$ cat config.mk
export PLATFORM = ihp-sg13g2
export DESIGN_NAME = ising_weight_axil
export DESIGN_NICKNAME = d
export VERILOG_FILES = /design/src/rtl/ising_axil_pkg.sv /design/src/rtl/cell_addr_decode.sv /design/src/rtl/ising_weight_axil.sv
export SDC_FILE = /design/constraint.sdc
export NUM_CORES = 1
export LEC_CHECK = 0
export BUFFER_PORTS_ARGS = -buffer_cell sg13g2_buf_2
export CAP_MARGIN = 20
export CORE_ASPECT_RATIO = 1.5
export CORE_UTILIZATION = 50
export CTS_BUF_LIST = sg13g2_buf_8
export DETAILED_ROUTE_END_ITERATION = 6
export PLACE_DENSITY = 0.79
export SYNTH_ARGS = -nofsm -noshare
export SYNTH_HDL_FRONTEND = slang
export SYNTH_SLANG_ARGS = --single-unit
$ cat constraint.sdc
create_clock -name clk -period 6.1 [get_ports clk]
set_input_delay 1.22 -clock clk [delete_from_list [all_inputs] [get_ports clk]]
set_output_delay 1.22 -clock clk [all_outputs]
set_load 0.01 [all_outputs]
$ cat src/rtl/ising_axil_pkg.sv
// Shared response codes, FSM state types and cell range helper for the
// ising weight-array AXI4-Lite bridge.
package ising_axil_pkg;

    localparam logic [1:0] RESP_OKAY   = 2'b00;
    localparam logic [1:0] RESP_SLVERR = 2'b10;

    typedef enum logic [1:0] {
        W_IDLE   = 2'd0,
        W_STROBE = 2'd1,
        W_RESP   = 2'd2
    } w_state_t;

    typedef enum logic [1:0] {
        R_IDLE  = 2'd0,
        R_FETCH = 2'd1,
        R_DATA  = 2'd2
    } r_state_t;

    function automatic logic cell_in_range(input logic [63:0] idx, input int unsigned ncells);
        return idx < 64'(ncells);
    endfunction

endpackage

$ cat src/rtl/cell_addr_decode.sv
// Word index to one-hot cell match plus in-range flag for an N x N array.
module cell_addr_decode
    import ising_axil_pkg::*;
#(
    parameter int N     = 8,
    parameter int IDX_W = 30
) (
    input  logic [IDX_W-1:0] idx,
    output logic [N*N-1:0]   match,
    output logic             in_range
);

    localparam int NCELLS = N * N;
    localparam int SEL_W  = (NCELLS > 1) ? $clog2(NCELLS) : 1;

    always_comb begin
        match    = '0;
        in_range = cell_in_range(64'(idx), NCELLS);
        if (in_range) begin
            match[idx[SEL_W-1:0]] = 1'b1;
        end
    end

endmodule

$ cat src/rtl/ising_weight_axil.sv
// AXI4-Lite responder for the coupled-cell weight array: writes become one-cycle
// one-hot strobes, reads select a cell. Optional macro: WEIGHT_ONEHOT_CHECK_EN.
module ising_weight_axil
    import ising_axil_pkg::*;
#(
    parameter int N           = 8,
    parameter int NUM_WEIGHTS = 15,
    parameter int ADDR_W      = 32
) (
    input  logic                                     clk,
    input  logic                                     axi_rst,
    input  logic [ADDR_W-1:0]                        s_axi_awaddr,
    input  logic                                     s_axi_awvalid,
    output logic                                     s_axi_awready,
    input  logic [31:0]                              s_axi_wdata,
    input  logic [3:0]                               s_axi_wstrb,
    input  logic                                     s_axi_wvalid,
    output logic                                     s_axi_wready,
    output logic [1:0]                               s_axi_bresp,
    output logic                                     s_axi_bvalid,
    input  logic                                     s_axi_bready,
    input  logic [ADDR_W-1:0]                        s_axi_araddr,
    input  logic                                     s_axi_arvalid,
    output logic                                     s_axi_arready,
    output logic [31:0]                              s_axi_rdata,
    output logic [1:0]                               s_axi_rresp,
    output logic                                     s_axi_rvalid,
    input  logic                                     s_axi_rready,
    output logic                                     cell_wready,
    output logic [N*N-1:0]                           cell_wr_addr_match,
    output logic [31:0]                              cell_wdata,
    output logic [((N*N > 1) ? $clog2(N*N) : 1)-1:0] cell_rd_sel,
    input  logic [31:0]                              cell_rdata
);

    localparam int NCELLS = N * N;
    localparam int SEL_W  = (NCELLS > 1) ? $clog2(NCELLS) : 1;
    localparam int IDX_W  = ADDR_W - 2;

    w_state_t          w_state;
    r_state_t          r_state;
    logic              aw_held, w_held;
    logic [IDX_W-1:0]  aw_idx_q, aw_idx_nx, ar_idx;
    logic [31:0]       wdata_q, wdata_nx;
    logic [3:0]        wstrb_q, wstrb_nx;
    logic              aw_hs, w_hs, ar_hs, wr_go, wr_err, data_bad;
    logic              dec_in_range, rd_ok_q;
    logic [NCELLS-1:0] dec_match;
    logic              unused_bits;

`ifdef WEIGHT_ONEHOT_CHECK_EN
    function automatic logic weight_bad(input logic [31:0] d);
        return ($countones(d[NUM_WEIGHTS-1:0]) != 1) || (d[31:NUM_WEIGHTS] != '0);
    endfunction
`endif

    assign aw_hs     = s_axi_awvalid & s_axi_awready;
    assign w_hs      = s_axi_wvalid & s_axi_wready;
    assign ar_hs     = s_axi_arvalid & s_axi_arready;
    assign ar_idx    = s_axi_araddr[ADDR_W-1:2];

    // Channels captured this very cycle are used directly so the strobe lands one cycle later.
    assign aw_idx_nx = aw_hs ? s_axi_awaddr[ADDR_W-1:2] : aw_idx_q;
    assign wdata_nx  = w_hs ? s_axi_wdata : wdata_q;
    assign wstrb_nx  = w_hs ? s_axi_wstrb : wstrb_q;
    assign wr_go     = (aw_held | aw_hs) & (w_held | w_hs);

    always_comb begin
`ifdef WEIGHT_ONEHOT_CHECK_EN
        data_bad = weight_bad(wdata_nx);
`else
        data_bad = 1'b0;
`endif
    end

    assign wr_err      = !dec_in_range || (wstrb_nx != 4'hF) || data_bad;
    assign unused_bits = ^{s_axi_awaddr[1:0], s_axi_araddr[1:0], wdata_nx[31:NUM_WEIGHTS]};

    cell_addr_decode #(
        .N     (N),
        .IDX_W (IDX_W)
    ) u_wr_decode (
        .idx      (aw_idx_nx),
        .match    (dec_match),
        .in_range (dec_in_range)
    );

    always_ff @(posedge clk) begin
        if (aw_hs) aw_idx_q <= s_axi_awaddr[ADDR_W-1:2];
        if (w_hs) begin
            wdata_q <= s_axi_wdata;
            wstrb_q <= s_axi_wstrb;
        end
    end

    // Write path: capture AW/W -> one strobe cycle -> response
    always_ff @(posedge clk or posedge axi_rst) begin
        if (axi_rst) begin
            w_state            <= W_IDLE;
            aw_held            <= 1'b0;
            w_held             <= 1'b0;
            s_axi_awready      <= 1'b1;
            s_axi_wready       <= 1'b1;
            s_axi_bvalid       <= 1'b0;
            s_axi_bresp        <= RESP_OKAY;
            cell_wready        <= 1'b0;
            cell_wr_addr_match <= '0;
            cell_wdata         <= '0;
        end else begin
            case (w_state)
                W_IDLE: begin
                    if (aw_hs) begin
                        aw_held       <= 1'b1;
                        s_axi_awready <= 1'b0;
                    end
                    if (w_hs) begin
                        w_held       <= 1'b1;
                        s_axi_wready <= 1'b0;
                    end
                    if (wr_go) begin
                        w_state            <= W_STROBE;
                        cell_wready        <= !wr_err;
                        cell_wr_addr_match <= wr_err ? '0 : dec_match;
                        cell_wdata         <= 32'(wdata_nx[NUM_WEIGHTS-1:0]);
                        s_axi_bresp        <= wr_err ? RESP_SLVERR : RESP_OKAY;
                    end
                end
                W_STROBE: begin
                    cell_wready        <= 1'b0;
                    cell_wr_addr_match <= '0;
                    s_axi_bvalid       <= 1'b1;
                    w_state            <= W_RESP;
                end
                W_RESP: begin
                    if (s_axi_bready) begin
                        s_axi_bvalid  <= 1'b0;
                        s_axi_awready <= 1'b1;
                        s_axi_wready  <= 1'b1;
                        aw_held       <= 1'b0;
                        w_held        <= 1'b0;
                        w_state       <= W_IDLE;
                    end
                end
                default: w_state <= W_IDLE;
            endcase
        end
    end

    // Read path: capture AR -> select cell -> register data
    always_ff @(posedge clk or posedge axi_rst) begin
        if (axi_rst) begin
            r_state       <= R_IDLE;
            s_axi_arready <= 1'b1;
            s_axi_rvalid  <= 1'b0;
            s_axi_rdata   <= '0;
            s_axi_rresp   <= RESP_OKAY;
            cell_rd_sel   <= '0;
            rd_ok_q       <= 1'b0;
        end else begin
            case (r_state)
                R_IDLE: begin
                    if (ar_hs) begin
                        s_axi_arready <= 1'b0;
                        cell_rd_sel   <= ar_idx[SEL_W-1:0];
                        rd_ok_q       <= cell_in_range(64'(ar_idx), NCELLS);
                        r_state       <= R_FETCH;
                    end
                end
                R_FETCH: begin
                    s_axi_rdata  <= rd_ok_q ? cell_rdata : 32'd0;
                    s_axi_rresp  <= rd_ok_q ? RESP_OKAY : RESP_SLVERR;
                    s_axi_rvalid <= 1'b1;
                    r_state      <= R_DATA;
                end
                R_DATA: begin
                    if (s_axi_rready) begin
                        s_axi_rvalid  <= 1'b0;
                        s_axi_arready <= 1'b1;
                        r_state       <= R_IDLE;
                    end
                end
                default: r_state <= R_IDLE;
            endcase
        end
    end

endmodule

==> results of run 1 <==
## worst min path at each step
stage | from | endpoint | slack [ns]
global route | cell_wr_addr_match[36]$_DFFE_PP0P_ | cell_wr_addr_match[36]$_DFFE_PP0P_ | 0.29
global placement | s_axi_rdata[29]$_DFFE_PP0P_ | s_axi_rdata[29]$_DFFE_PP0P_ | 0.27
detailed placement | cell_wr_addr_match[38]$_DFFE_PP0P_ | cell_wr_addr_match[38]$_DFFE_PP0P_ | 0.27
floorplan | aw_held$_DFFE_PP0P_ | aw_held$_DFFE_PP0P_ | 0.28
finish | cell_wr_addr_match[36]$_DFFE_PP0P_ | cell_wr_addr_match[36]$_DFFE_PP0P_ | 0.28
CTS | cell_wr_addr_match[8]$_DFFE_PP0P_ | cell_wr_addr_match[8]$_DFFE_PP0P_ | 0.28
## Yosys cell counts
cell type,n
o21ai_1,100
dfrbpq_1,181
or3_1,4
tielo,1
buf_2,16
nor3_1,6
buf_4,17
nand2b_1,7
nor2_1,11
nand3b_1,4
a21oi_1,12
a21o_1,4
nand4_1,2
or2_1,1
inv_1,15
nor2b_1,9
tiehi,1
buf_1,37
mux2_1,73
a22oi_1,9
nor4_1,17
nand3_1,3
or4_1,9
nand2_1,134
buf_8,2
and2_1,12
nand2b_2,1
## cell type report
cell class	instances	area share, %
Clock inverter	11	0.339
Inverter	15	0.463
Clock buffer	49	6.55
Multi-Input combinational cell	418	24.6
Tie cell	68	2.80
Sequential cell	181	50.3
Timing Repair Buffer	304	15.0
## per-stage QoR
stage	hold slack, ns	std cells	instance area (um^2)	total power [uW]
floorplan	0.277	754	14500	2680
global placement	0.270	986	16400	2910
detailed placement	0.275	986	16400	2930
CTS	0.282	1046	17600	3880
global route	0.291	1046	17600	4020
finish	0.279	1046	17600	3860
## flip-flops by register name (all words and copies together), names as in the netlist
signal / count
wstrb_q: 4
wdata_q: 15
w_state: 2
s_axi_rresp: 1
s_axi_bresp: 1
s_axi_bvalid: 1
s_axi_arready: 1
aw_idx_q: 30
cell_wr_addr_match: 64
cell_wdata: 15
r_state: 2
rd_ok_q: 1
s_axi_rvalid: 1
cell_rd_sel: 6
w_held: 1
s_axi_awready: 1
aw_held: 1
s_axi_rdata: 32
cell_wready: 1
s_axi_wready: 1
## power groups by stage
stage | Sequential (uW) | Clock (uW) | Combinational, uW
after floorplan | 2210 | 0 | 465
after global routing | 2210 | 997 | 809
after detailed placement | 2200 | 0 | 735
after CTS | 2190 | 947 | 742
after global placement | 2190 | 0 | 718
final | 2190 | 939 | 734
## kinds of logic after synthesis
| family | synth area share [%] |
|---|---|
| simple gates | 13.2 |
| flops | 63.3 |
| mux | 9.45 |
| other cells | 0.104 |
| buf+inv | 5.63 |
| compound gates | 8.31 |
## critical path: stages
cell and delay [ns]:
buf_2 0.07, nand2b_1 0.09, a22oi_1 0.11, o21ai_1 0.28, buf_1 0.21, buf_1 0.18, buf_1 0.19, buf_1 0.22
buf_1 0.20, nand2_1 0.09, o21ai_1 0.04
## layer usage
metal,GRT usage (%),vias up,share of wire [%]
Metal5,0,-,0.013
Metal4,0,2,1.6
Metal3,14.5,100,45
Metal2,24.2,2641,54
Metal1,-,3115,-
==> results.cfg, run 1 <==
[detailed_routing]
wl_metal2_mm = 16.0
vias = 5858
ant_nets = 0
dr.pass1.iters = 5
metal4RoutedLength_um = 477
wl_metal3_mm = 13.4
via_per_inst = 5.60
drc = 0
drt_iter0_drc = 328
wl_per_cell_um = 28.6
wl_mm = 29.9

[logic_synthesis]
synthTopCellsByArea = dfrbpq_1 (63%), mux2_1 (9.5%), nand2_1 (6.9%), o21ai_1 (6.5%), buf_1 (1.9%)
ys_warn_count = 1
ys_types = 27
yosys.area.top_type = dfrbpq_1
synth-seq-cells = 181
syn_area_mm2 = 0.0140
syn-instance-count = 688
postSynthAreaPerCell_um2 = 20.4
yosysTopAreaCellShare_pct = 63.3
synth-seq-area-share_pct = 63.3

[sta]
setup_ws_ns = 3.35
max_freq_ghz = 0.363
hold_viol = 0
rsz0062_at_grt = no
tightest_slew_ns = 0.564
maxSlewViolCount = 0
period_needed_ns = 2.75
setup_violations = 0
drv_fanout = 1
fin_worst_skew_ns = 0.00949
setup_tns_ns = 0
fin_crit_sh_pct = 45.2
relSlewSlack_pct = 77.5

[finish]
regArea_mm2 = 0.00887
diodes = 0
most-common-layout-cells = buf_2 (242), dfrbpq_1 (181), nand2_1 (134)
nNetsFinal = 1176
fin_util_pct = 64.6
final_common_cell = buf_2
syn_to_final_growth_pct = 25.9
multiInputGateArea_mm2 = 0.00434
nFillCells = 1332
drive_above_1_share_pct = 27.9

[run]
cap_violations = 0

[pwr]
p_per_area_mw_per_mm2 = 219
ir_drop_uv = 2170
swShare_pct = 21.4
clockPowerShare_pct = 24.3
leakage_uw = 0.725
switchingPower_uw = 825
pwr-share-comb_pct = 19.0
p_seq_share_pct = 56.6
intPower_uw = 3030

[floorplanning]
io_pins = 283
tap_cells = 0
die_w_um = 172
coreArea_mm2 = 0.0273
die_h_um = 240
start_util_pct = 51.3
dieArea_mm2 = 0.0412
rows = 53

[worst_setup_path]
critPathMaxFanout = 8
endpoint = cell_wr_addr_match[37]$_DFFE_PP0P_
crit_type = in2reg
r2r_setup_slack_ns = 4.05
worst_r2r_path_depth = 10
crit_start = s_axi_wvalid
arrival_ns = 2.91
rr_endpoint = cell_wr_addr_match[37]$_DFFE_PP0P_
end_kind = flip-flop
crit_required_ns = 6.26
r2r_start = s_axi_awready$_DFFE_PP1P_
startpoint_type = primary input

[clocking]
h-tree-depth = 5
cts_tree = built
cts-root-buf = buf_8
clk_latency_ns = 0.31
hold_buffers = 0
post-cts-setup-buffers = 0
numCtsBuffers = 49
clk_transition_reported_paths_ns = 0.03
clock_sinks = 181
ctsResizeCount = 0
cts_buffer_depth = 3

[run_status]
status = finished, violations left
violations = max-fanout violations

[global_routing]
antenna_found_initial = 0
overflow = 0
grt_pass1_wl_mm = 44.2
grtUsageTotal_pct = 9.46
grt_max_degree = 17
grt_pass1_vias = 6063

[placement]
dp_slack_ns = 3.03
io_buffer_count = 242
dp_hpwl_mm = 23.4
gp_congestion = 0.526

[worst_hold_path]
hold_depth = 2
min_path_type = reg2reg
(Power assumes the default switching activity.)
==> inputs of run 2 (changes only) <==
--- a/config.mk
+++ b/config.mk
@@ -8,10 +8,10 @@
 export BUFFER_PORTS_ARGS = -buffer_cell sg13g2_buf_2
 export CAP_MARGIN = 20
 export CORE_ASPECT_RATIO = 1.5
-export CORE_UTILIZATION = 50
+export CORE_UTILIZATION = 47
 export CTS_BUF_LIST = sg13g2_buf_8
 export DETAILED_ROUTE_END_ITERATION = 6
-export PLACE_DENSITY = 0.79
+export PLACE_DENSITY = 0.78
 export SYNTH_ARGS = -nofsm -noshare
 export SYNTH_HDL_FRONTEND = slang
 export SYNTH_SLANG_ARGS = --single-unit
==> constraint.sdc (replaced) <==
create_clock -name clk -period 2.4 [get_ports clk]
set_input_delay 0.48 -clock clk [delete_from_list [all_inputs] [get_ports clk]]
set_output_delay 0.48 -clock clk [all_outputs]
set_load 0.01 [all_outputs]
==> results.cfg, run 2 (synthesis results as in run 1) <==
[finish]
syn_to_final_growth_pct = 26.4
nNetsFinal = 1184
most-common-layout-cells = buf_2 (243), dfrbpq_1 (181), nand2_1 (134)
regMostFlops = cell_wr_addr_match
final_common_cell = buf_2
drive_above_1_share_pct = 27.9
top_regs = cell_wr_addr_match x64, s_axi_rdata x32, aw_idx_q x30
nFillCells = 1484
largest_reg_flops = 64
diodes = 0

[pwr]
p_per_area_mw_per_mm2 = 554
leakage_uw = 0.840
ir_drop_uv = 24800

[global_routing]
overflow = 0
grt_pass1_wl_mm = 44.3
grt_max_degree = 17
grt_pass1_vias = 6240
antenna_found_initial = 0
grtUsageTotal_pct = 9.03

[floorplanning]
die_w_um = 176
coreArea_mm2 = 0.0292
rows = 55
tap_cells = 0
dieArea_mm2 = 0.0434
io_pins = 283
start_util_pct = 47.9
die_h_um = 246

[worst_hold_path]
min_path_type = reg2reg

[detailed_routing]
vias = 5873
dr.pass1.iters = 4
drc = 0
drt_iter0_drc = 216
wl_mm = 29.7
wl_per_cell_um = 28.1
ant_nets = 0
via_per_inst = 5.57

[clocking]
ctsResizeCount = 0
post-cts-setup-buffers = 0
numCtsBuffers = 49
clk_transition_reported_paths_ns = 0.03
hold_buffers = 0
cts-root-buf = buf_8
h-tree-depth = 5
clock_sinks = 181
cts_tree = built
clk_latency_ns = 0.30
cts_buffer_depth = 3

[run_status]
violations = max-fanout violations
status = finished, violations left

[sta]
fin_crit_sh_pct = 74.9
tightest_slew_ns = 0.439
relSlewSlack_pct = 82.5
hold_viol = 0
maxSlewViolCount = 0
setup_violations = 0
fin_worst_skew_ns = 0.00838
hold_slack_ns = 0.280
drv_fanout = 1
period_needed_ns = 1.80
max_freq_ghz = 0.556
rsz0062_at_grt = no
setup_tns_ns = 0

[worst_setup_path]
startpoint_type = primary input
endpoint = cell_wr_addr_match[23]$_DFFE_PP0P_
r2r_start = s_axi_wready$_DFFE_PP1P_
crit_start = s_axi_awvalid
crit_required_ns = 2.57
end_kind = flip-flop
critPathMaxFanout = 8
crit_type = in2reg
worst_r2r_path_depth = 7
r2r_setup_slack_ns = 0.67
arrival_ns = 1.97
rr_endpoint = cell_wr_addr_match[60]$_DFFE_PP0P_

[placement]
io_buffer_count = 242
gp_congestion = 0.519
dp_hpwl_mm = 23.4

[run]
cap_violations = 0
## run 2: per-layer routing
| metal | routed length [um] | track usage [%] | vias to the layer above |
|---|---|---|---|
| Metal5 | 0 | 0 | - |
| Metal1 | - | - | 3120 |
| Metal4 | 393 | 0 | 0 |
| Metal3 | 14200 | 15.2 | 57 |
| Metal2 | 15000 | 21.4 | 2696 |
## run 2: cell type report
cell class	count	area, um^2	area share, %
Multi-Input combinational cell	418	4340	24.5
Clock buffer	49	1160	6.53
Tie cell	68	494	2.79
Clock inverter	11	59.9	0.338
Timing Repair Buffer	312	2710	15.3
Sequential cell	181	8870	50.1
Inverter	15	83.5	0.471
## run 2: worst min path at each step
stage                                       start                                 end  cells past startpoint
2_1_floorplan                 aw_held$_DFFE_PP0P_                 aw_held$_DFFE_PP0P_                      2
3_3_place_gp          s_axi_rdata[12]$_DFFE_PP0P_         s_axi_rdata[12]$_DFFE_PP0P_                      2
3_5_place_dp          s_axi_rdata[13]$_DFFE_PP0P_         s_axi_rdata[13]$_DFFE_PP0P_                      2
4_1_cts        cell_wr_addr_match[20]$_DFFE_PP0P_  cell_wr_addr_match[20]$_DFFE_PP0P_                      2
5_1_grt               s_axi_rdata[13]$_DFFE_PP0P_         s_axi_rdata[13]$_DFFE_PP0P_                      2
6_report              s_axi_rdata[18]$_DFFE_PP0P_         s_axi_rdata[18]$_DFFE_PP0P_                      2
## run 2: worst max-delay path, cell delays in order
cell	delay, ns
buf_2	0.07
nor2b_1	0.38
mux2_1	0.21
buf_1	0.15
and2_1	0.12
nand3b_1	0.27
buf_1	0.19
o21ai_1	0.10
## run 2: through the flow
| stage | cell area, um^2 | std cells | total power [uW] | setup WS (ns) | util (%) |
|---|---|---|---|---|---|
| 2_1_floorplan | 14500 | 754 | 6800 | 0.558 | - |
| 3_5_place_dp | 16500 | 994 | 7470 | 0.302 | 56.4 |
| 4_1_cts | 17700 | 1054 | 9860 | 0.616 | 60.6 |
| 3_3_place_gp | 16500 | 994 | 7420 | 0.331 | 56.4 |
| 5_1_grt | 17700 | 1054 | 10200 | 0.485 | 60.6 |
| 6_report | 17700 | 1054 | 9810 | 0.602 | 60.6 |
## run 2: where the power goes
group	total, uW	switching (uW)	internal, uW
Sequential	5550	267	5280
Combinational	1890	955	933
Clock	2370	864	1510
==> inputs of run 3 (changes only) <==
--- a/config.mk
+++ b/config.mk
@@ -8,10 +8,10 @@
 export BUFFER_PORTS_ARGS = -buffer_cell sg13g2_buf_2
 export CAP_MARGIN = 20
 export CORE_ASPECT_RATIO = 1.5
-export CORE_UTILIZATION = 47
+export CORE_UTILIZATION = 50
 export CTS_BUF_LIST = sg13g2_buf_8
 export DETAILED_ROUTE_END_ITERATION = 6
-export PLACE_DENSITY = 0.78
+export PLACE_DENSITY = 0.79
 export SYNTH_ARGS = -nofsm -noshare
 export SYNTH_HDL_FRONTEND = slang
 export SYNTH_SLANG_ARGS = --single-unit
==> constraint.sdc (replaced) <==
create_clock -name clk -period 1.75 [get_ports clk]
set_input_delay 0.35 -clock clk [delete_from_list [all_inputs] [get_ports clk]]
set_output_delay 0.35 -clock clk [all_outputs]
set_load 0.01 [all_outputs]
==> results.cfg, run 3 (synthesis results as in run 1) <==
[finish]
fin_util_pct = 65.2
diodes = 0
syn_to_final_growth_pct = 27.2
top_regs = cell_wr_addr_match x64, s_axi_rdata x32, aw_idx_q x30
drive_above_1_share_pct = 28.3
nNetsFinal = 1193
final_common_cell = buf_2
most-common-layout-cells = buf_2 (247), dfrbpq_1 (181), nand2_1 (134)
largest_reg_flops = 64
final_cells = 1063
regMostFlops = cell_wr_addr_match
fin_area_mm2 = 0.0178

[global_routing]
grtUsagemetal3_pct = 15.1
grt-busiest-layer = Metal2
grt_max_degree = 17
grtUsageTotal_pct = 9.60
grt_pass1_vias = 6311
grtUsagemetal4_pct = 0
overflow = 0
grt_pass1_wl_mm = 45.0
gr-usage-metal2_pct = 24.0
antenna_found_initial = 0

[worst_setup_path]
critPathMaxFanout = 8
crit_required_ns = 1.91
arrival_ns = 1.71
startpoint_type = flip-flop
crit_type = reg2reg
end_kind = flip-flop

[detailed_routing]
drt_iter0_drc = 349
wl_metal3_mm = 13.5
via_per_inst = 5.54
metal4RoutedLength_um = 428
vias = 5893
wl_per_cell_um = 28.2
wl_metal2_mm = 16.0
dr.pass1.iters = 4
ant_nets = 0
drc = 0
wl_mm = 30.0

[sta]
hold_viol = 0
period_needed_ns = 1.55
max_freq_ghz = 0.643
setup_violations = 0
rsz0062_at_grt = no
maxSlewViolCount = 0
fin_crit_sh_pct = 88.9
drv_fanout = 1
setup_ws_ns = 0.195
relSlewSlack_pct = 89.6
tightest_slew_ns = 0.260
fin_worst_skew_ns = 0.00665

[clocking]
post-cts-setup-buffers = 0
clock_sinks = 181
cts-root-buf = buf_8
h-tree-depth = 5
cts_tree = built
ctsResizeCount = 0
clk_latency_ns = 0.30
numCtsBuffers = 49
clk_transition_reported_paths_ns = 0.03
hold_buffers = 0
cts_buffer_depth = 3

[floorplanning]
rows = 53
coreArea_mm2 = 0.0273
die_w_um = 172
die_h_um = 240
io_pins = 283
dieArea_mm2 = 0.0412
start_util_pct = 51.3
tap_cells = 0

[placement]
dpl.cell_count = 1003
gp_congestion = 0.514
dp_hpwl_mm = 23.7
dp_slack_ns = -0.00519
io_buffer_count = 242
dpl_cell_area_mm2 = 0.0166

[pwr]
p_per_area_mw_per_mm2 = 759
leakage_uw = 0.718
ir_drop_uv = 17600

[worst_hold_path]
min_path_type = in2reg

[run_status]
status = finished, violations left
violations = max-fanout violations

[run]
cap_violations = 0
run 3: changes by cell type in the layout (fill, tap and decap cells not counted):
| cell | change |
|---|---|
| buf_2 | +4 |
| buf_1 | +2 |
| buf_8 | +2 |
| buf_4 | +1 |
run 3: power breakdown:
| part | switching (uW) | total, uW | internal, uW |
|---|---|---|---|
| clock network | 1170 | 3240 | 2070 |
| logic | 1320 | 2660 | 1340 |
| registers | 370 | 7610 | 7240 |
run 3: per-stage QoR:
step                total power, uW  hold WS, ns  TNS, ns
floorplan                      9320        0.277        0
global placement              10200        0.270        0
detailed placement            10300        0.275  -0.0131
CTS                           13600        0.206        0
global route                  14100        0.198        0
finish                        13500        0.226        0
run 3: final timing paths:
kind,end,from,slack [ns],depth (start not counted)
max in group asynchronous,cell_wr_addr_match[55]$_DFFE_PP0P_,axi_rst,0.90,4
worst max register to register,cell_wr_addr_match[39]$_DFFE_PP0P_,s_axi_wready$_DFFE_PP1P_,0.20,6
worst max-delay path,cell_wr_addr_match[39]$_DFFE_PP0P_,s_axi_wready$_DFFE_PP1P_,0.20,6
worst min register to register,s_axi_rdata[23]$_DFFE_PP0P_,s_axi_rdata[23]$_DFFE_PP0P_,0.28,2
worst min-delay path,s_axi_rdata[16]$_DFFE_PP0P_,cell_rdata[16],0.23,3
min in group asynchronous,cell_wr_addr_match[2]$_DFFE_PP0P_,axi_rst,0.42,3
run 3: critical path: stages, from the launching register on:
cell and delay, ns:
dfrbpq_1 0.22, nand2b_1 0.17, mux2_1 0.17, nand4_1 0.21
buf_2 0.17, or4_1 0.32, o21ai_1 0.15
run 3: cell type report:
cell class,instances,area [um^2]
multi-input combinational,418,4340
clock buffer,49,1160
sequential,181,8870
tie,68,494
clock inverter,11,59.9
inverter,15,83.5
fill,1327,9490
timing repair buffer,321,2820
run 3: routing by layer:
metal,share of wire (%),vias to the layer above
Metal2,53,2686
Metal4,1.4,0
Metal5,0,-
Metal1,-,3132
Metal3,45,75
